### config.mk
export PLATFORM = asap7
export DESIGN_NAME = step_sequencer
export DESIGN_NICKNAME = d
export VERILOG_FILES = /design/src/rtl/step_sequencer.sv
export SDC_FILE = /design/constraint.sdc
export NUM_CORES = 1
export LEC_CHECK = 0
export ABC_AREA = 1
export BUFFER_PORTS_ARGS = -buffer_cell BUFx2_ASAP7_75t_R
export CORE_MARGIN = 0.75
export CORE_UTILIZATION = 66
export CORNER = BC
export CTS_CLUSTER_DIAMETER = 8
export DETAILED_ROUTE_END_ITERATION = 7
export PLACE_DENSITY_LB_ADDON = 0.1
export SLEW_MARGIN = 25
export SYNTH_ARGS = -nofsm -noshare
export SYNTH_HDL_FRONTEND = slang
export SYNTH_SLANG_ARGS = --single-unit
### constraint.sdc
# times in ps, capacitances in fF
create_clock -name clock -period 565 [get_ports clock]
set_input_delay 28.25 -clock clock [delete_from_list [all_inputs] [get_ports clock]]
set_output_delay 28.25 -clock clock [all_outputs]
set_load 1 [all_outputs]
### src/rtl/step_sequencer.sv
// Pattern step sequencer: NUM_STEPS x NUM_CH pattern, tick-divided step clock, per-channel square-wave tones.
// Define SEQ_SWING_EN to lengthen even steps and shorten odd steps by TICK_DIV/4 (swing feel).
module step_sequencer #(
   parameter int NUM_STEPS = 16,
   parameter int NUM_CH    = 4,
   parameter int TICK_DIV  = 20000000,
   parameter int TONE_W    = 32,
   localparam int SW       = $clog2(NUM_STEPS)
) (
   input  logic                     clock,
   input  logic                     reset_n,
   input  logic                     run,
   input  logic                     pat_we,
   input  logic [SW-1:0]            pat_step,
   input  logic [NUM_CH-1:0]        pat_data,
   input  logic [SW:0]              seq_len,
   input  logic [NUM_CH*TONE_W-1:0] tone_div,
   output logic [SW-1:0]            step,
   output logic [NUM_STEPS-1:0]     step_onehot,
   output logic                     tick,
   output logic [NUM_CH-1:0]        gate,
   output logic [NUM_CH-1:0]        speaker
);

   typedef enum logic {
      STOPPED = 1'b0,
      RUNNING = 1'b1
   } state_e;

`ifdef SEQ_SWING_EN
   localparam int CNT_W = $clog2(TICK_DIV + TICK_DIV / 4);
`else
   localparam int CNT_W = $clog2(TICK_DIV);
`endif

   localparam logic [SW:0] FULL_LEN = (SW + 1)'(NUM_STEPS);

   state_e              state_q;
   logic [CNT_W-1:0]    tick_cnt_q;
   logic [CNT_W-1:0]    reload_cur;
   logic [CNT_W-1:0]    reload_nxt;
   logic [SW-1:0]       step_q;
   logic [SW-1:0]       step_d;
   logic                tick_q;
   logic [SW:0]         eff_len;
   logic [NUM_CH-1:0]   pattern_q [NUM_STEPS];

   // NOTE: every always_comb output gets a default assignment first so no path can leave it unassigned and infer a latch.
   always_comb begin
      eff_len = seq_len;
      if (seq_len == '0 || seq_len > FULL_LEN) begin
         eff_len = FULL_LEN;
      end
      step_d = step_q + 1'b1;
      if ({1'b0, step_q} >= eff_len - 1'b1) begin
         step_d = '0;
      end
   end

   // Dwell reload for the step being held (pause/resume) and for the step being entered on advance.
`ifdef SEQ_SWING_EN
   localparam logic [CNT_W-1:0] RELOAD_EVEN = CNT_W'(TICK_DIV + TICK_DIV / 4 - 1);
   localparam logic [CNT_W-1:0] RELOAD_ODD  = CNT_W'(TICK_DIV - TICK_DIV / 4 - 1);
   assign reload_cur = step_q[0] ? RELOAD_ODD : RELOAD_EVEN;
   assign reload_nxt = step_d[0] ? RELOAD_ODD : RELOAD_EVEN;
`else
   assign reload_cur = CNT_W'(TICK_DIV - 1);
   assign reload_nxt = CNT_W'(TICK_DIV - 1);
`endif

   // NOTE: sequential state uses non-blocking assignments so every flop samples pre-edge values regardless of block order.
   always_ff @(posedge clock or negedge reset_n) begin
      if (!reset_n) begin
         state_q    <= STOPPED;
         tick_cnt_q <= CNT_W'(TICK_DIV - 1);
         step_q     <= '0;
         tick_q     <= 1'b0;
      end else begin
         tick_q <= 1'b0;
         case (state_q)
            STOPPED: begin
               tick_cnt_q <= reload_cur;
               if (run) begin
                  state_q <= RUNNING;
               end
            end
            RUNNING: begin
               if (!run) begin
                  state_q    <= STOPPED;
                  tick_cnt_q <= reload_cur;
               end else if (tick_cnt_q == '0) begin
                  tick_cnt_q <= reload_nxt;
                  step_q     <= step_d;
                  tick_q     <= 1'b1;
               end else begin
                  tick_cnt_q <= tick_cnt_q - 1'b1;
               end
            end
         endcase
      end
   end

   // NOTE: the pattern array is reset explicitly because a reset must read back as an empty pattern.
   always_ff @(posedge clock or negedge reset_n) begin
      if (!reset_n) begin
         for (int r = 0; r < NUM_STEPS; r++) begin
            pattern_q[r] <= '0;
         end
      end else if (pat_we) begin
         pattern_q[pat_step] <= pat_data;
      end
   end

   assign gate        = pattern_q[step_q] & {NUM_CH{state_q == RUNNING}};
   assign step        = step_q;
   assign step_onehot = NUM_STEPS'(1) << step_q;
   assign tick        = tick_q;

   for (genvar c = 0; c < NUM_CH; c++) begin : g_ch
      logic [TONE_W-1:0] div_c;
      logic [TONE_W-1:0] tone_cnt_q;
      logic              spk_q;

      assign div_c = tone_div[c*TONE_W +: TONE_W];

      always_ff @(posedge clock or negedge reset_n) begin
         if (!reset_n) begin
            tone_cnt_q <= '0;
            spk_q      <= 1'b0;
         end else if (!gate[c] || div_c == '0) begin
            tone_cnt_q <= div_c - 1'b1;
            spk_q      <= 1'b0;
         end else if (tone_cnt_q == '0) begin
            tone_cnt_q <= div_c - 1'b1;
            spk_q      <= ~spk_q;
         end else begin
            tone_cnt_q <= tone_cnt_q - 1'b1;
         end
      end

      // Masking keeps the output silent in the very cycle gate drops, before the flop clears.
      assign speaker[c] = spk_q & gate[c] & (div_c != '0);
   end

endmodule

==> impl_metrics.env <==
export IMPL_status="complete, no violations"
export IMPL_cts_tree="built"
export IMPL_synth_top_cell_area_share_pct=31.7
export IMPL_area_growth_pct=18.8
export IMPL_p_leak_nw=179
export IMPL_yosysWarnings=1
export IMPL_antennaDiodeCount=0
export IMPL_dr_pass1_iters=4
export IMPL_grt_overflow=0
export IMPL_drive_gt1_share_pct=31.4
export IMPL_p_seq_share_pct=37.3
export IMPL_clock_fmax_mhz=2240
export IMPL_cp_arrival_ps=417
export IMPL_slew_violations=0
export IMPL_switchingPower_mw=0.692
export IMPL_synth_area_leaders="DFFASRHQNx1 32%, NAND2x1 15%, NOR2x1 10%, OAI21x1 6.9%, XOR2x2 6.0%"
export IMPL_netlist_area_sq_um=271
export IMPL_fillers=1908
export IMPL_avgSynthCellArea_sq_um=0.131
export IMPL_drc_errors=0
export IMPL_synth_simple_gate_area_share_pct=37.6
export IMPL_clock_power_share_pct=28.1
export IMPL_synth_ff_type="DFFASRHQNx1"
export IMPL_clk_insertion_delay_late_ps=77
export IMPL_synth_compound_area_share_pct=13.9
export IMPL_synthArstFlopShare_pct=100
export IMPL_ios=174
export IMPL_die_h_microns=21.8
export IMPL_synth_xor_area_share_pct=10.9
export IMPL_synth_comb_area_leader="simple AND/OR/NAND/NOR gates"
export IMPL_swShare_pct=35.1
export IMPL_hold_violations=0
export IMPL_dp_hpwl_microns=3620
export IMPL_wl_m3_microns=2850
export IMPL_tightest_slew_ps=213
export IMPL_vias_per_cell=6.69
export IMPL_start_kind="register"
export IMPL_path_max_fanout=42
export IMPL_slew_limit_headroom_pct=33.5
export IMPL_cts_path_max_buffers=3
export IMPL_maxCapViolCount=0
export IMPL_p_comb_share_pct=34.6
export IMPL_cp_end_kind="primary output"
export IMPL_die_area_sq_um=474
export IMPL_synth_cell_types=30
export IMPL_seq_area_frac_synth_pct=31.7
export IMPL_final_area_sq_um=322
export IMPL_post_route_min_period_ps=445
export IMPL_finalCritPeriodShare_pct=78.8
export IMPL_rows=74
export IMPL_fin_nets=2904
export IMPL_synthAdderAreaFrac_pct=0
export IMPL_htreeDepth=1
export IMPL_ir_worst_vdd_uv=2790
export IMPL_grt_pass1_vias=18800
export IMPL_cts_resized=0
export IMPL_p_total_mw=1.97
export IMPL_post_cts_setup_buffers=0
export IMPL_grt_max_degree=97
export IMPL_ys_ff_latch=227
export IMPL_dr_wl_m4_microns=458
export IMPL_clk_pin_slew_worst_paths_ps=13
export IMPL_core_sq_um=405
export IMPL_drt_first_iter_violations=360
export IMPL_p_int_mw=1.28
export IMPL_cts_made_buffers=28
export IMPL_port_buffers=173
export IMPL_hold_path_class="in2async"
export IMPL_cts_root_buf="BUFx4"
export IMPL_required_ps=537
export IMPL_final_util_pct=79.6
export IMPL_die_x_microns=21.8
export IMPL_crit_type="reg2out"
export IMPL_synth_most_common_cell="NAND2x1"
export IMPL_grt_use_total_pct=13.6
export IMPL_m2Wirelength_microns=1860
export IMPL_power_density_nw_per_um2=6130
export IMPL_routed_wl_microns=5340
export IMPL_grt_pass1_wl_microns=8780
export IMPL_start_util_pct=67.0
export IMPL_cts_sinks=227
export IMPL_yosys_area_top_type="DFFASRHQNx1"
export IMPL_drtAntennaViolNets=0
export IMPL_wl_per_cell_microns=1.83
export IMPL_place_area_sq_um=290
export IMPL_synth_cells=2077
export IMPL_rsz0062_at_grt="no"
export IMPL_vias=19600
export IMPL_place_gp_congestion=0.577
export IMPL_tns_ps=0
export IMPL_setup_violations=0
export IMPL_synthTopCellsByCount="479 x NAND2x1, 315 x NOR2x1, 227 x DFFASRHQNx1"
export IMPL_finClkSkew_ps=7.09
==> power by group through the flow <==
stage | sequential (mW) | clock [mW] | combinational, mW
after floorplan | 0.729 | 0 | 0.546
after global placement | 0.743 | 0 | 0.615
after detailed placement | 0.745 | 0 | 0.622
after CTS | 0.736 | 0.558 | 0.674
after global routing | 0.742 | 0.580 | 0.712
final | 0.736 | 0.555 | 0.682
==> path summary, 6_finish.rpt <==
| check | from | to | slack (ps) | depth (start not counted) |
|---|---|---|---|---|
| max | step[0] | speaker[1] | 120 | 9 |
| min | reset_n | g_ch[2].tone_cnt_q[1] | 3 | 5 |
| max reg2reg | step[1] | g_ch[0].tone_cnt_q[1] | 170 | 10 |
| min reg2reg | tick_cnt_q[24] | tick_cnt_q[24] | 45 | 1 |
| max in group asynchronous | reset_n | tick_cnt_q[21] | 467 | 6 |
| min in group clock | tone_div[91] | g_ch[2].tone_cnt_q[27] | 5 | 6 |
==> through the flow <==
stage          hold WS [ps]  std cells  worst slack [ps]
2_1_floorplan          2.46       2303               314
3_3_place_gp           30.6       2553               197
3_5_place_dp           31.0       2553               194
4_1_cts               0.204       2913               124
5_1_grt               0.372       2925               103
6_report               3.21       2925               120
==> state kept, by name, summed over array words and instances, names as in the netlist <==
signal           cells
tick                 1
state_q              1
pattern_q           64
g_ch.spk_q           4
tick_cnt_q          25
g_ch.tone_cnt_q    128
step                 4
==> metal layers <==
metal | vias up | track usage (%) | share of wire (%)
M7 | - | 0 | 0
M6 | 0 | 0 | 0
M5 | 4 | 2.59 | 3.1
M4 | 183 | 2.16 | 8.6
M3 | 1010 | 30.0 | 53
M2 | 10700 | 31.1 | 35
M1 | 7677 | - | -
==> repair_timing <==
item / CTS / global route
hold endpoints to repair: 240 / 86
setup endpoints to repair: 0 / 0
hold buffers: 312 / 10
==> final cells by class <==
cell class / instances / area [sq um] / area share (%)
Multi-Input combinational cell: 1602 / 169 / 52.5
Sequential cell: 227 / 86.1 / 26.7
Timing Repair Buffer: 505 / 37.6 / 11.7
Tie cell: 227 / 9.93 / 3.08
Inverter: 168 / 7.49 / 2.33
Clock buffer: 46 / 7.33 / 2.28
Tap cell: 148 / 4.32 / 1.34
Clock inverter: 2 / 0.175 / 0.0543
==> critical path, stage by stage (launching register included) <==
cell and delay [ps]:
DFFASRHQNx1 81, BUFx6f 36, NOR2x1 22, OAI21x1 15, AOI21x1 12, OAI21x1 16, AOI21x1 25, NAND2x2 62
NOR2x1 17, BUFx2 19
==> cells in the final DEF (no fill, tap or decap), types with 83 or more instances in the layout <==
cell type | synthesis | routed
XNOR2x2 | 83 | 83
DFFASRHQNx1 | 227 | 227
NAND2x1 | 479 | 479
NOR2x1 | 315 | 315
OAI21x1 | 161 | 161
INVx1 | 164 | 164
BUFx2 | 40 | 502
TIEHIx1 | 1 | 227
XOR2x2 | 101 | 101
AO21x1 | 102 | 102
==> logic make-up after synthesis <==
family,Yosys count
compound gates,352
xor+xnor,184
buf+inv,247
flops,227
other cells,1
simple gates,1066
No activity file was read; power rests on OpenSTA's default activity.
